`config.mk`:
```
export PLATFORM = asap7
export DESIGN_NAME = itu_trs_decoder
export DESIGN_NICKNAME = d
export VERILOG_FILES = /design/src/rtl/itu_trs_decoder.sv
export SDC_FILE = /design/constraint.sdc
export NUM_CORES = 1
export LEC_CHECK = 0
export BUFFER_PORTS_ARGS = -buffer_cell BUFx3_ASAP7_75t_R
export CAP_MARGIN = 5
export CORE_MARGIN = 0.5
export CORE_UTILIZATION = 45
export CORNER = BC
export DETAILED_ROUTE_END_ITERATION = 10
export SYNTH_ARGS = -nofsm -noshare
export SYNTH_HDL_FRONTEND = slang
export SYNTH_SLANG_ARGS = --single-unit
```
`constraint.sdc`:
```
# times in ps, capacitances in fF
create_clock -name clk_itu_i -period 315 [get_ports clk_itu_i]
set_input_delay 31.5 -clock clk_itu_i [delete_from_list [all_inputs] [get_ports clk_itu_i]]
set_output_delay 31.5 -clock clk_itu_i [all_outputs]
set_load 1 [all_outputs]
```
`src/rtl/itu_trs_decoder.sv`:
```
// rtl/itu_trs_decoder.sv - BT.656/BT.1120 TRS decoder: active-video extraction and field measurement
// Define ITU_XY_PROTECT_CHECK_EN to reject XY words whose protection bits are inconsistent.

module itu_trs_decoder #(
  parameter int BITS_PER_SYMBOL  = 8,
  parameter int SYMBOLS_PER_BEAT = 1,
  parameter int MAX_WIDTH        = 1920,
  parameter int MAX_HEIGHT       = 1080
) (
  input  logic                                        clk_itu_i,
  input  logic                                        rst_n,
  input  logic [BITS_PER_SYMBOL*SYMBOLS_PER_BEAT-1:0] itu_data_i,
  input  logic                                        en_i,
  output logic [BITS_PER_SYMBOL*SYMBOLS_PER_BEAT-1:0] dout_data,
  output logic                                        dout_valid,
  output logic                                        dout_sop,
  output logic                                        dout_eop,
  output logic [15:0]                                 width_o,
  output logic [15:0]                                 height_o,
  output logic [3:0]                                  interlaced_o,
  output logic                                        locked_o,
  output logic                                        xy_err_o
);

  localparam int B  = BITS_PER_SYMBOL;
  localparam int DW = BITS_PER_SYMBOL * SYMBOLS_PER_BEAT;
  localparam logic [15:0] MAX_W = 16'(MAX_WIDTH);
  localparam logic [15:0] MAX_H = 16'(MAX_HEIGHT);

  typedef enum logic [1:0] {
    S_SEARCH = 2'd0,
    S_ONES   = 2'd1,
    S_ZERO1  = 2'd2,
    S_ZERO2  = 2'd3
  } trs_state_e;

  trs_state_e    state_q, state_d;
  logic          active_q, active_d;
  logic          v_q, v_d;
  logic [15:0]   pix_q, pix_d;
  logic [15:0]   line_q, line_d;
  logic [15:0]   line_w_q, line_w_d;
  logic          meas_valid_q, meas_valid_d;
  logic [15:0]   width_q, width_d;
  logic [15:0]   height_q, height_d;
  logic [1:0]    intl_q, intl_d;
  logic          locked_q, locked_d;
  logic [DW-1:0] hold_q, hold_d;
  logic          hold_v_q, hold_v_d;
  logic          hold_sop_q, hold_sop_d;
  logic [DW-1:0] dout_data_q, dout_data_d;
  logic          dout_valid_q, dout_valid_d;
  logic          dout_sop_q, dout_sop_d;
  logic          dout_eop_q, dout_eop_d;

  logic [B-1:0]  sym_hi;
  logic          is_ones, is_zero;
  logic          xy_beat, xy_ok, xy_take;
  logic          xy_f, xy_v, xy_h;
  logic          sav_open, line_close, beat_in, field_end;
  logic          match, last_line;

  // Only the upper symbol carries the TRS decision in both BT.656 and BT.1120.
  assign sym_hi  = itu_data_i[DW-1 -: B];
  assign is_ones = (sym_hi == {B{1'b1}});
  assign is_zero = (sym_hi == {B{1'b0}});
  assign xy_beat = (state_q == S_ZERO2);
  assign xy_f    = sym_hi[B-2];
  assign xy_v    = sym_hi[B-3];
  assign xy_h    = sym_hi[B-4];

`ifdef ITU_XY_PROTECT_CHECK_EN
  logic xy_err_q, xy_err_d;

  assign xy_ok = (sym_hi[B-5] == (xy_v ^ xy_h)) &&
                 (sym_hi[B-6] == (xy_f ^ xy_h)) &&
                 (sym_hi[B-7] == (xy_f ^ xy_v)) &&
                 (sym_hi[B-8] == (xy_f ^ xy_v ^ xy_h));
  assign xy_err_d = xy_beat && !xy_ok;
  assign xy_err_o = xy_err_q;
`else
  assign xy_ok    = 1'b1;
  assign xy_err_o = 1'b0;
`endif

  assign xy_take    = xy_beat && xy_ok;
  assign sav_open   = xy_take && !xy_h && !xy_v;
  assign line_close = active_q && is_ones;
  assign beat_in    = active_q && !is_ones;
  assign field_end  = xy_take && xy_v && !v_q;
  assign match      = meas_valid_q && (line_w_q == width_q) && (line_q == height_q) &&
                      (line_q != 16'd0) && (line_w_q != 16'd0);
  assign last_line  = (height_q != 16'd0) && (line_q == height_q - 16'd1);

  // A mismatching beat may itself start a new preamble, so it is re-tested for all-ones.
  always_comb begin
    state_d = state_q;
    unique case (state_q)
      S_SEARCH: state_d = is_ones ? S_ONES : S_SEARCH;
      S_ONES:   state_d = is_zero ? S_ZERO1 : (is_ones ? S_ONES : S_SEARCH);
      S_ZERO1:  state_d = is_zero ? S_ZERO2 : (is_ones ? S_ONES : S_SEARCH);
      default:  state_d = S_SEARCH;
    endcase
  end

  always_comb begin
    active_d     = active_q;
    v_d          = v_q;
    pix_d        = pix_q;
    line_d       = line_q;
    line_w_d     = line_w_q;
    meas_valid_d = meas_valid_q;
    width_d      = width_q;
    height_d     = height_q;
    intl_d       = intl_q;
    locked_d     = locked_q;

    if (line_close) begin
      active_d = 1'b0;
    end else if (sav_open) begin
      active_d = 1'b1;
    end
    if (xy_take) begin
      v_d = xy_v;
    end

    if (line_close) begin
      pix_d = 16'd0;
    end else if (beat_in && (pix_q != MAX_W)) begin
      pix_d = pix_q + 16'd1;
    end

    if (line_close && (pix_q != 16'd0)) begin
      line_w_d = pix_q;
    end

    if (field_end) begin
      line_d = 16'd0;
    end else if (line_close && (pix_q != 16'd0) && (line_q != MAX_H)) begin
      line_d = line_q + 16'd1;
    end

    // Field boundary: publish measurement and re-evaluate lock (en_i only matters here).
    if (field_end) begin
      width_d      = line_w_q;
      height_d     = line_q;
      intl_d       = {meas_valid_q && (xy_f != intl_q[0]), xy_f};
      meas_valid_d = 1'b1;
      locked_d     = en_i && match;
    end
  end

  // The hold stage delays each active beat so the line-ending preamble can tag it with eop.
  always_comb begin
    hold_v_d     = beat_in;
    hold_d       = beat_in ? itu_data_i : hold_q;
    hold_sop_d   = beat_in ? ((line_q == 16'd0) && (pix_q == 16'd0)) : hold_sop_q;
    dout_data_d  = hold_v_q ? hold_q : dout_data_q;
    dout_valid_d = hold_v_q && locked_q;
    dout_sop_d   = hold_v_q && locked_q && hold_sop_q;
    dout_eop_d   = hold_v_q && locked_q && line_close && last_line;
  end

  always_ff @(posedge clk_itu_i or negedge rst_n) begin
    if (!rst_n) begin
      state_q      <= S_SEARCH;
      active_q     <= 1'b0;
      v_q          <= 1'b1;
      pix_q        <= 16'd0;
      line_q       <= 16'd0;
      line_w_q     <= 16'd0;
      meas_valid_q <= 1'b0;
      width_q      <= 16'd0;
      height_q     <= 16'd0;
      intl_q       <= 2'b00;
      locked_q     <= 1'b0;
      hold_q       <= '0;
      hold_v_q     <= 1'b0;
      hold_sop_q   <= 1'b0;
      dout_data_q  <= '0;
      dout_valid_q <= 1'b0;
      dout_sop_q   <= 1'b0;
      dout_eop_q   <= 1'b0;
`ifdef ITU_XY_PROTECT_CHECK_EN
      xy_err_q     <= 1'b0;
`endif
    end else begin
      state_q      <= state_d;
      active_q     <= active_d;
      v_q          <= v_d;
      pix_q        <= pix_d;
      line_q       <= line_d;
      line_w_q     <= line_w_d;
      meas_valid_q <= meas_valid_d;
      width_q      <= width_d;
      height_q     <= height_d;
      intl_q       <= intl_d;
      locked_q     <= locked_d;
      hold_q       <= hold_d;
      hold_v_q     <= hold_v_d;
      hold_sop_q   <= hold_sop_d;
      dout_data_q  <= dout_data_d;
      dout_valid_q <= dout_valid_d;
      dout_sop_q   <= dout_sop_d;
      dout_eop_q   <= dout_eop_d;
`ifdef ITU_XY_PROTECT_CHECK_EN
      xy_err_q     <= xy_err_d;
`endif
    end
  end

  assign dout_data    = dout_data_q;
  assign dout_valid   = dout_valid_q;
  assign dout_sop     = dout_sop_q;
  assign dout_eop     = dout_eop_q;
  assign width_o      = width_q;
  assign height_o     = height_q;
  assign interlaced_o = {intl_q, 2'b00};
  assign locked_o     = locked_q;

endmodule

```
---- Word-level counts from Yosys, hierarchy flattened ----
Cells that the tools add are included.
storage, ports and cells
  input bits .............................. 11
  flip-flop bits (word level) ............. 109
  output and inout bits ................... 49
  word-level logic and storage cells ...... 77
operators by class
  muxes and demuxes ....................... 10
  add/sub/neg operators ................... 3
  equality and inequality tests ........... 10
  reduce and logical (&&, ||, !) cells .... 36
operators with widths
  kind                     count
  $mux W16                 4
  $reduce_bool A16 Y1      4
  $eq A16 B16 Y1           3
  $add A16 B1 Y16 const B  2
  $logic_not A16 Y1        2
  $ne A16 B11 Y1 const B   2
  $logic_and A1 B1 Y1      21
  $sub A16 B1 Y16 const B  1
  $eq A8 B8 Y1 const B     1
  $logic_not A8 Y1         1
  $pmux W2 S3              1
  $reduce_bool A2 Y1       3
  $eq A2 B2 Y1 const B     2
  $logic_not A1 Y1         4
  $mux W2                  2
  $mux W1                  3
  $eq A2 B1 Y1 const B     1
  $logic_not A2 Y1         1
  $ne A1 B1 Y1             1

---- Longest topological paths before layout ----
Gate-level depths: netlist of run 1.
  depth in word-level cells ............... 6
  gate-level depth with buffers ........... 8
  gate-level depth less buffers ........... 6

---- Worst setup path before layout of run 1 ----
No wires, ideal clock.
  path kind ............................... register to register
  start point ............................. reg active_q
  end point ............................... reg line_q[11]
  slack ................................... 77.4 ps
  clock period less this slack ............ 237.6 ps
  stages on the path, launching flop included .. 8
  required time ........................... 300.4 ps
  arrival ................................. 222.9 ps
  library setup time ...................... 14.6 ps
  path through ............................ DFFASRHQNx1 -> INVx1 -> NAND3x1 -> OR3x1 -> BUFx3 -> OR4x1 -> XOR2x2 -> AND2x2
on the way
  longest elaborated chain between the ends .. 4
RTL lines
  what                                 line  text
  start: declaration                   38    logic active_q, active_d;
  start signal: assignment             189   active_q <= active_d;
  $logic_and A1 B1 Y1                  88    assign line_close = active_q && is_ones;
  $logic_and A1 B1 Y1 (2 in a row)     139   end else if (line_close && (pix_q != 16'd0) && (line_q != MAX_H)) begin
  $reduce_bool A2 Y1 (no source line)  n/a
  end signal: assignment               192   line_q <= line_d;
  end: declaration                     41    logic [15:0] line_q, line_d;
Every way passes these cells.
A chain may end at the register's enable or synchronous reset.

---- Worst setup path in the final report of run 1 ----
  start point ............................. reg line_q[6]
  end point ............................... reg line_q[14]
on the way
  longest elaborated chain between the ends .. 3
  elaborated cells between the ends (all ways) .. 6
RTL lines
  what                                               line
  $add A16 B1 Y16 or $ne A16 B11 Y1 (tied branches)  140, 139
  $mux W16 or $logic_and A1 B1 Y1 (tied branches)    139
  $mux W16 or $reduce_bool A2 Y1 (tied branches)     n/a
Parallel ways exist; a longest one is shown, timed or not. The select of a mux whose other input is x is not followed.

==> results of run 1 <==
-- cell families (layout without fill, tap and decap cells) --
group	after synthesis	in the layout	share of synthesized area, %
compound gates	111	111	14.16
xor+xnor	45	45	8.312
buf+inv	106	164	6.737
flops	109	109	47.49
other cells	2	112	0.1006
simple gates	213	213	23.19
-- state kept, by name, summed over array words and instances, names as in the netlist, 2 cells and up --
register	count
height_o	16
hold_q	8
dout_data	8
state_q	2
line_w_q	16
line_q	16
intl_q	2
pix_q	16
width_o	16
-- synthesized netlist by cell type --
cell type,n
DFFASRHQNx1,109
INVx1,73
NAND2x1,57
OA21x2,45
XOR2x2,33
AND2x2,30
BUFx2,27
AND3x1,26
AND4x1,23
OR3x1,21
OAI21x1,19
OR4x1,18
AO21x1,16
AOI21x1,13
XNOR2x2,11
AND5x1,10
OR5x1,10
NOR2x1,8
OA211x2,8
OR2x2,5
BUFx3,3
BUFx6f,3
NOR3x1,3
AO22x1,2
AOI211x1,2
NAND3x1,2
AO221x1,1
AO222x2,1
AO31x2,1
AO32x1,1
OA221x2,1
OAI22x1,1
TIEHIx1,1
TIELOx1,1
XNOR2x1,1
-- area by class of cell --
cell class / count / area [µm²]
well taps: 102 / 2.974
multi-input cells: 369 / 39.75
flip-flops and latches: 109 / 41.32
repair buffers: 75 / 6.546
fillers: 1026 / 89.46
clock inverters: 4 / 0.6561
tie cells: 112 / 4.899
inverters: 73 / 3.193
clock buffers: 12 / 1.560
-- power by group through the flow --
| stage | Combinational (mW) | Clock [mW] | Sequential, mW |
|---|---|---|---|
| 6_report | 0.215 | 0.327 | 0.514 |
| 5_1_grt | 0.226 | 0.345 | 0.518 |
| 4_1_cts | 0.215 | 0.331 | 0.513 |
| 3_5_place_dp | 0.212 | 0 | 0.526 |
| 3_3_place_gp | 0.211 | 0 | 0.525 |
| 2_1_floorplan | 0.186 | 0 | 0.507 |
-- per-stage QoR --
stage / total power, mW / cells / hold slack [ps] / worst slack [ps]
2_1_floorplan: 0.6923 / 696 / 5.708 / 77.41
3_3_place_gp: 0.7358 / 831 / 38.14 / 63.53
3_5_place_dp: 0.7380 / 831 / 39.18 / 59.31
4_1_cts: 1.059 / 854 / 0.1966 / 54.78
5_1_grt: 1.089 / 856 / 2.953 / 49.67
6_report: 1.056 / 856 / -2.297 / 54.07
-- timing repair --
| item | 4_1_cts | 5_1_grt |
|---|---|---|
| setup buffers | 0 | 0 |
| endpoints found under the hold margin | 13 | 2 |
| hold buffers | 7 | 2 |
| setup endpoints to repair | 0 | 0 |
-- metal layers --
metal / track usage, % / wire, µm / up-vias
M7: 0 / 0 / -
M3: 18.75 / 859 / 268
M2: 24.22 / 706 / 3448
M1: - / - / 2195
M4: 1.740 / 106 / 42
M5: 2.300 / 31 / 0
M6: 0 / 0 / 0
-- worst max-delay path by stage --
stage,to,cells after the start,slack (ps)
final,line_q[14],6,54
after global routing,line_q[14],6,50
after CTS,line_q[14],6,55
after detailed placement,line_q[14],6,59
after global placement,line_q[14],6,64
after floorplan,line_q[11],7,77
==> results.cfg, run 1 <==
[critical_path]
crit_fanout = 8
startpoint_type = flop
cp_slowest_stage_delay_ps = 67
cpLargestDelayFamily = simple AND/OR/NAND/NOR gates
crit_chain = OR4x1 -> OR4x1 -> OR4x1 -> OR4x1 -> NAND2x1 -> OA211x2
cp_slowest_cell = DFFASRHQNx1
r2r_setup_slack_ps = 54
critPathKind = reg2reg
required_ps = 353
arrival_ps = 299
r2r_start = line_q[6]
r2r_end = line_q[14]
r2r_cells = 6
crit_start = line_q[6]
crit_top_cell = OR4x1
end_kind = flop
path_buf_inv = 0

[floorplan]
io_pins = 60
design.die.area_um2 = 222.1
die_y_um = 14.90
die_x_um = 14.90
start_util_pct = 45.70
fp.coreArea_um2 = 190.4
core.rowCount = 51

[cells_and_area]
fin_area_um2 = 100.9
syn_to_final_growth_pct = 15.97
n_antenna_cell = 0
drive_above_1_share_pct = 30.11
nets = 760
mostFrequentLayoutCells = 109 x DFFASRHQNx1, 109 x TIEHIx1, 73 x INVx1, 64 x BUFx3, 57 x NAND2x1
fin_util_pct = 53.00

[sta]
drv_slew = 0
holdWs_ps = -2.297
hold_violations = 3
finClkSkew_ps = 4.614
min_period_ps = 260.9
tightest_slew_ps = 169.8
fin_setup_tns_ps = 0
max-slew-margin-rel_pct = 46.93
rsz0062_at_grt = false
finalSetupViolations = 0
fin_crit_sh_pct = 82.84
fmax_ghz = 3.832

[logic_synthesis]
syn_area_um2 = 87.00
yosysSeqAreaShare_pct = 47.49
postSynthAreaPerCell_um2 = 0.1485
yosys_register_bits = 109
yosys.cell_types.count = 35
synth_area_leaders = DFFASRHQNx1 47%, XOR2x2 6.1%, NAND2x1 5.7%
yosysTopAreaCell = DFFASRHQNx1
synth_top_cell_area_share_pct = 47.49
synth_warnings = 1
netlist_instances = 586

[cts]
cts-root-buf = BUFx4
htreeDepth = 3
clockBufferDepth = 2
path_clk_slew_ps = 25
post_cts_resize_count = 0
clkLatencyLatePin_ps = 51
numCtsBuffers = 9
cts.sinks = 109
tritoncts = built

[route]
firstDrtPassIters = 4
drt_iter0_drc = 159
wire_per_inst_um = 1.991
drc = 0
wirelength_um = 1704
via_per_inst = 6.954
vias = 5953
drtAntennaViolNets = 0

[place]
place_area_um2 = 98.02
place_congestion = 0.5557
io_buffers = 56
place_hpwl_um = 1265

[pwr]
power_switching_mw = 0.3562
pwr_density_cell_mw_per_mm2 = 10470
p_comb_share_pct = 20.3
ir_worst_vdd_mv = 3.834
total_leakage_power_nw = 56.97
pwr-share-clk_pct = 31.0
p_int_mw = 0.6997
swShare_pct = 33.73
power_frac_seq_pct = 48.7

[flow_run]
maxCapViolCount = 0

[global_routing]
globalRoute.totalOverflow = 0
grt_pass1_vias = 5410
grt_pass1_wl_um = 2737
gr-usage-all-layers_pct = 9.559
grt_max_degree = 56

[worst_hold_path]
hold_class = in2async

[run_status]
violations = hold timing
outcome = complete, but fails checks
Note: power is estimated with default switching activity, not from simulation.
==> run 2: changes to the inputs <==
- PLACE_DENSITY: unset -> 0.67
- clock period: 315 -> 210 ps (I/O delays scaled with it)
==> results.cfg, run 2 (same netlist as run 1, synthesis figures left out) <==
[flow_run]
maxCapViolCount = 0

[cells_and_area]
nets = 878
fillers = 1030
mostFrequentLayoutCell = BUFx3
mostFrequentLayoutCells = 174 x BUFx3, 109 x DFFASRHQNx1, 109 x TIEHIx1, 72 x INVx1, 57 x NAND2x1
n_antenna_cell = 0
drive_above_1_share_pct = 40.30
syn_to_final_growth_pct = 27.97
fin_util_pct = 58.49

[sta]
tightest_slew_ps = 87.82
drv_slew = 0
fin_ws_ps = -5.515
rsz0062_at_grt = true
finClkSkew_ps = 4.129
fmax_ghz = 4.640
finalSetupViolations = 10
min_period_ps = 215.5
fin_crit_sh_pct = 102.6
max-slew-margin-rel_pct = 72.56
hold_violations = 0

[floorplan]
io_pins = 60
die_x_um = 14.90
design.die.area_um2 = 222.1
core.rowCount = 51
fp.coreArea_um2 = 190.4
die_y_um = 14.90
start_util_pct = 45.70

[global_routing]
globalRoute.totalOverflow = 0
grt_pass1_vias = 5994
gr-usage-all-layers_pct = 10.31
grt_pass1_wl_um = 2953
top_usage_layer = M2
grt_max_degree = 43
grt_util_m2_pct = 24.25
gr-usage-m4_pct = 2.004
grtUsagem3_pct = 21.73

[cts]
numCtsBuffers = 9
htreeDepth = 3
path_clk_slew_ps = 23
clockBufferDepth = 2
clkLatencyLatePin_ps = 51
tritoncts = built
cts.sinks = 109
cts-root-buf = BUFx4

[critical_path]
arrival_ps = 253
cpLargestDelayFamily = simple AND/OR/NAND/NOR gates
crit_chain = BUFx3 -> AND4x1 -> AND5x1 -> OR3x1 -> BUFx3 -> NOR3x1 -> XNOR2x2 -> AND2x2
cp_slowest_cell = DFFASRHQNx1
cp_slowest_stage_delay_ps = 45
startpoint_type = flop
crit_fanout = 4
required_ps = 248
path_buf_inv = 2
critPathKind = reg2reg
end_kind = flop
crit_top_cell = BUFx3

[route]
firstDrtPassIters = 4
wirelength_um = 1850
wire_per_inst_um = 1.901
via_per_inst = 6.612
vias = 6433
drc = 0
drt_iter0_drc = 139
drtAntennaViolNets = 0

[place]
io_buffers = 56
place_hpwl_um = 1421
place_congestion = 0.5669

[run_status]
outcome = complete, but fails checks
violations = setup timing

[pwr]
total_leakage_power_nw = 71.31
ir_worst_vdd_mv = 5.923
p_total_mw = 1.629
pwr_density_cell_mw_per_mm2 = 14630

[worst_hold_path]
hold_class = in2reg
-- run 2: cell count changes in the layout (fill, tap and decap cells not counted), sizes merged --
cell and change:
BUF +118, CKINVDC -1
-- run 2: routing by layer --
metal	routed length (µm)	share of wire [%]
M2	678	37
M3	989	53
M4	149	8.1
M5	34	1.8
M6	0	0
M7	0	0
-- run 2: power by group --
group / leakage, nW / total [mW] / switching (mW) / internal [mW]
logic: 57.9 / 0.488 / 0.218 / 0.270
clock network: 1.18 / 0.412 / 0.256 / 0.157
registers: 12.3 / 0.728 / 0.0621 / 0.666
total: 71.3 / 1.63 / 0.536 / 1.09
-- run 2: path summary, 6_finish.rpt --
kind | from | end | slack (ps) | cells past startpoint
setup / recovery | line_q[0] | line_q[15] | -6 | 8
hold / removal | itu_data_i[0] | hold_q[0] | 2 | 4
setup reg to reg | line_q[0] | line_q[15] | -6 | 8
hold reg to reg | intl_q[1] | intl_q[1] | 39 | 1
max in group asynchronous | rst_n | hold_q[1] | 154 | 5
min in group asynchronous | rst_n | v_q | 16 | 5
-- run 2: per-stage QoR --
stage | setup WS (ps) | TNS (ps) | cells | hold slack [ps] | area, µm²
floorplan | -23.19 | -81.58 | 696 | -4.792 | 92.25
global placement | -10.94 | -15.41 | 926 | 31.07 | 106.8
detailed placement | -13.29 | -24.99 | 926 | 30.84 | 106.8
CTS | -8.487 | -41.79 | 959 | 0.8782 | 110.1
global route | -9.351 | -73.81 | 973 | 0.1820 | 111.3
finish | -5.515 | -36.71 | 973 | 2.237 | 111.3
-- run 2: layout make-up --
type,count,area [µm²],share of cell area [%]
repair buffers,193,17.12,15.37
multi-input cells,369,40.27,36.17
clock buffers,12,1.298,1.166
tie cells,112,4.899,4.400
well taps,102,2.974,2.672
flip-flops and latches,109,41.32,37.11
inverters,73,3.208,2.881
clock inverters,3,0.2479,0.2226
-- run 2: repair_timing --
action | 4_1_cts | 5_1_grt
endpoints found under the hold margin | 32 | 0
gates resized for setup | 5 | 1
pin swaps | 17 | 35
hold buffers | 12 | 0
setup buffers | 6 | 13
setup endpoints to repair | 11 | 17
gates cloned | 0 | 1
-- run 2: tightest hold or removal path, delay by kind of cell --
family | cells | cell delay [ps]
buf+inv | 2 | 23
compound gates | 1 | 12
simple gates | 1 | 11
==> run 3: changes to the inputs <==
- ABC_AREA: unset -> 1
==> results.cfg, run 3 <==
[cts]
tritoncts = built
path_clk_slew_ps = 27
cts-root-buf = BUFx4
clkLatencyLatePin_ps = 53
clockBufferDepth = 2
cts.sinks = 109
htreeDepth = 3
numCtsBuffers = 9

[logic_synthesis]
synth_warnings = 1
synth.most_common_cell = NOR2x1
synth_area_leaders = DFFASRHQNx1 43%, NOR2x1 12%, AO21x1 7.4%
yosys.cell_types.count = 35
synth_ff_type = DFFASRHQNx1
netlist_instances = 724
postSynthAreaPerCell_um2 = 0.1337
syn_area_um2 = 96.78
async_flop_share_pct = 100.0
yosysTopAreaCell = DFFASRHQNx1
synth_top_cell_area_share_pct = 42.69
yosys_register_bits = 109
yosysSeqAreaShare_pct = 42.69
synth_commonest_cells = 132 x NOR2x1, 109 x DFFASRHQNx1, 103 x INVx1

[sta]
fin_crit_sh_pct = 97.38
max-slew-margin-rel_pct = 64.17
min_period_ps = 204.5
tightest_slew_ps = 114.6
rsz0062_at_grt = false
finalSetupViolations = 0
fin_setup_tns_ps = 0
fmax_ghz = 4.890
holdWs_ps = 1.119
finClkSkew_ps = 5.253
hold_violations = 0
drv_slew = 0

[route]
drt_iter0_drc = 121
drtAntennaViolNets = 0
wl_m3_um = 944
vias = 6739
wl_m4_um = 140
wirelength_m2_um = 747
firstDrtPassIters = 2
via_per_inst = 6.263
drc = 0
wirelength_um = 1873
wire_per_inst_um = 1.741

[cells_and_area]
mostFrequentLayoutCell = NOR2x1
n_antenna_cell = 0
nets = 974
post_layout_nonfiller_instances = 1076
drive_above_1_share_pct = 26.03
mostFrequentLayoutCells = 131 x NOR2x1, 123 x BUFx3, 109 x DFFASRHQNx1, 109 x TIEHIx1, 102 x INVx1
syn_to_final_growth_pct = 22.43

[critical_path]
r2r_cells = 8
critPathKind = reg2reg
crit_fanout = 5
startpoint_type = flop
required_ps = 248
crit_start = pix_q[2]
r2r_start = pix_q[2]
r2r_setup_slack_ps = 5
r2r_end = pix_q[12]
end_kind = flop
arrival_ps = 242
crit_path_end = pix_q[12]

[pwr]
pwr_density_cell_mw_per_mm2 = 9032
ir_worst_vdd_mv = 3.709
total_leakage_power_nw = 74.07

[place]
place_congestion = 0.5452
place_hpwl_um = 1429
io_buffers = 56
place_inst = 1028

[global_routing]
grt_pass1_wl_um = 2972
grt_max_degree = 35
grt_pass1_vias = 6119
gr-usage-all-layers_pct = 9.520
globalRoute.totalOverflow = 0

[floorplan]
fp.coreArea_um2 = 212.6
core.rowCount = 54
io_pins = 60
design.die.area_um2 = 245.4
die_x_um = 15.67
die_y_um = 15.67
start_util_pct = 45.53

[flow_run]
maxCapViolCount = 0

[worst_hold_path]
hold_class = in2async

[run_status]
outcome = completed
==> run 3: cell types whose count changed after synthesis, sizes merged, moves of 12 or more <==
cell,previous run,this run
NOR2,8,137
INV,73,108
AND2,30,15
OA21,45,12
OR3,21,3
AO21,16,85
NAND2,57,73
NAND3,2,14
==> run 3: power by group <==
| part | switching (mW) | leakage [nW] | internal, mW |
|---|---|---|---|
| Sequential | 0.0000341 | 12.7 | 0.557 |
| Combinational | 0.0433 | 59.9 | 0.0147 |
| Clock | 0.314 | 1.39 | 0.141 |
==> run 3: worst min-delay path by stage <==
stage,startpoint,to,slack (ps),depth (start not counted)
final,rst_n,line_w_q[11],1,3
after global routing,itu_data_i[2],hold_q[2],0.5,4
after CTS,itu_data_i[3],hold_q[3],1,4
after detailed placement,itu_data_i[3],hold_q[3],37,2
after global placement,itu_data_i[3],hold_q[3],37,2
after floorplan,rst_n,v_q,-5,0
==> run 3: what timing repair did <==
item                       CTS  global route
setup buffers                0            12
hold buffers                19             0
gates resized for setup      0             6
setup endpoints to repair    0            17
hold endpoints to repair    57             0
==> run 3: kinds of logic after synthesis <==
logic type	after synthesis	synth area share (%)
buffers and inverters	140	7.623
and+or+nand+nor	295	29.23
xor gates and xnor gates	32	5.303
other	2	0.09039
AOI/OAI and AO/OA	146	15.06
DFF	109	42.69
==> run 3: critical path: stages, from the launching register on <==
cell and delay, ps:
DFFASRHQNx1 48, BUFx3 19, OR4x2 38, NOR2x2 16
AND2x2 17, NAND2x1 8, XOR2x2 25, NAND2x1 7
OAI21x1 10
==> run 3: stage by stage <==
stage	total power [mW]	setup slack, ps	util, %	instance area [µm²]
2_1_floorplan	0.5983	0.4946	-	101.6
3_3_place_gp	0.6255	6.459	53.09	112.8
3_5_place_dp	0.6258	4.797	53.09	112.8
4_1_cts	1.074	0.4121	55.05	117.0
5_1_grt	1.101	0.1095	55.74	118.5
6_report	1.070	5.493	55.74	118.5
==> run 3: cell type report <==
type	count	area [µm²]
fill	1177	94.08
inverter	108	4.826
tap	108	3.149
timing repair buffer	150	13.30
clock inverter	7	1.866
sequential	109	41.32
multi-input combinational	473	48.22
clock buffer	9	0.9185
tie	112	4.899
==> run 3: layer usage <==
metal | vias to the layer above | track usage (%) | part of all wire [%]
M7 | - | 0 | 0
M6 | 0 | 0 | 0
M5 | 0 | 2.406 | 2.2
M4 | 39 | 1.788 | 7.5
M3 | 315 | 19.31 | 50
M2 | 3732 | 23.02 | 40
M1 | 2653 | - | -
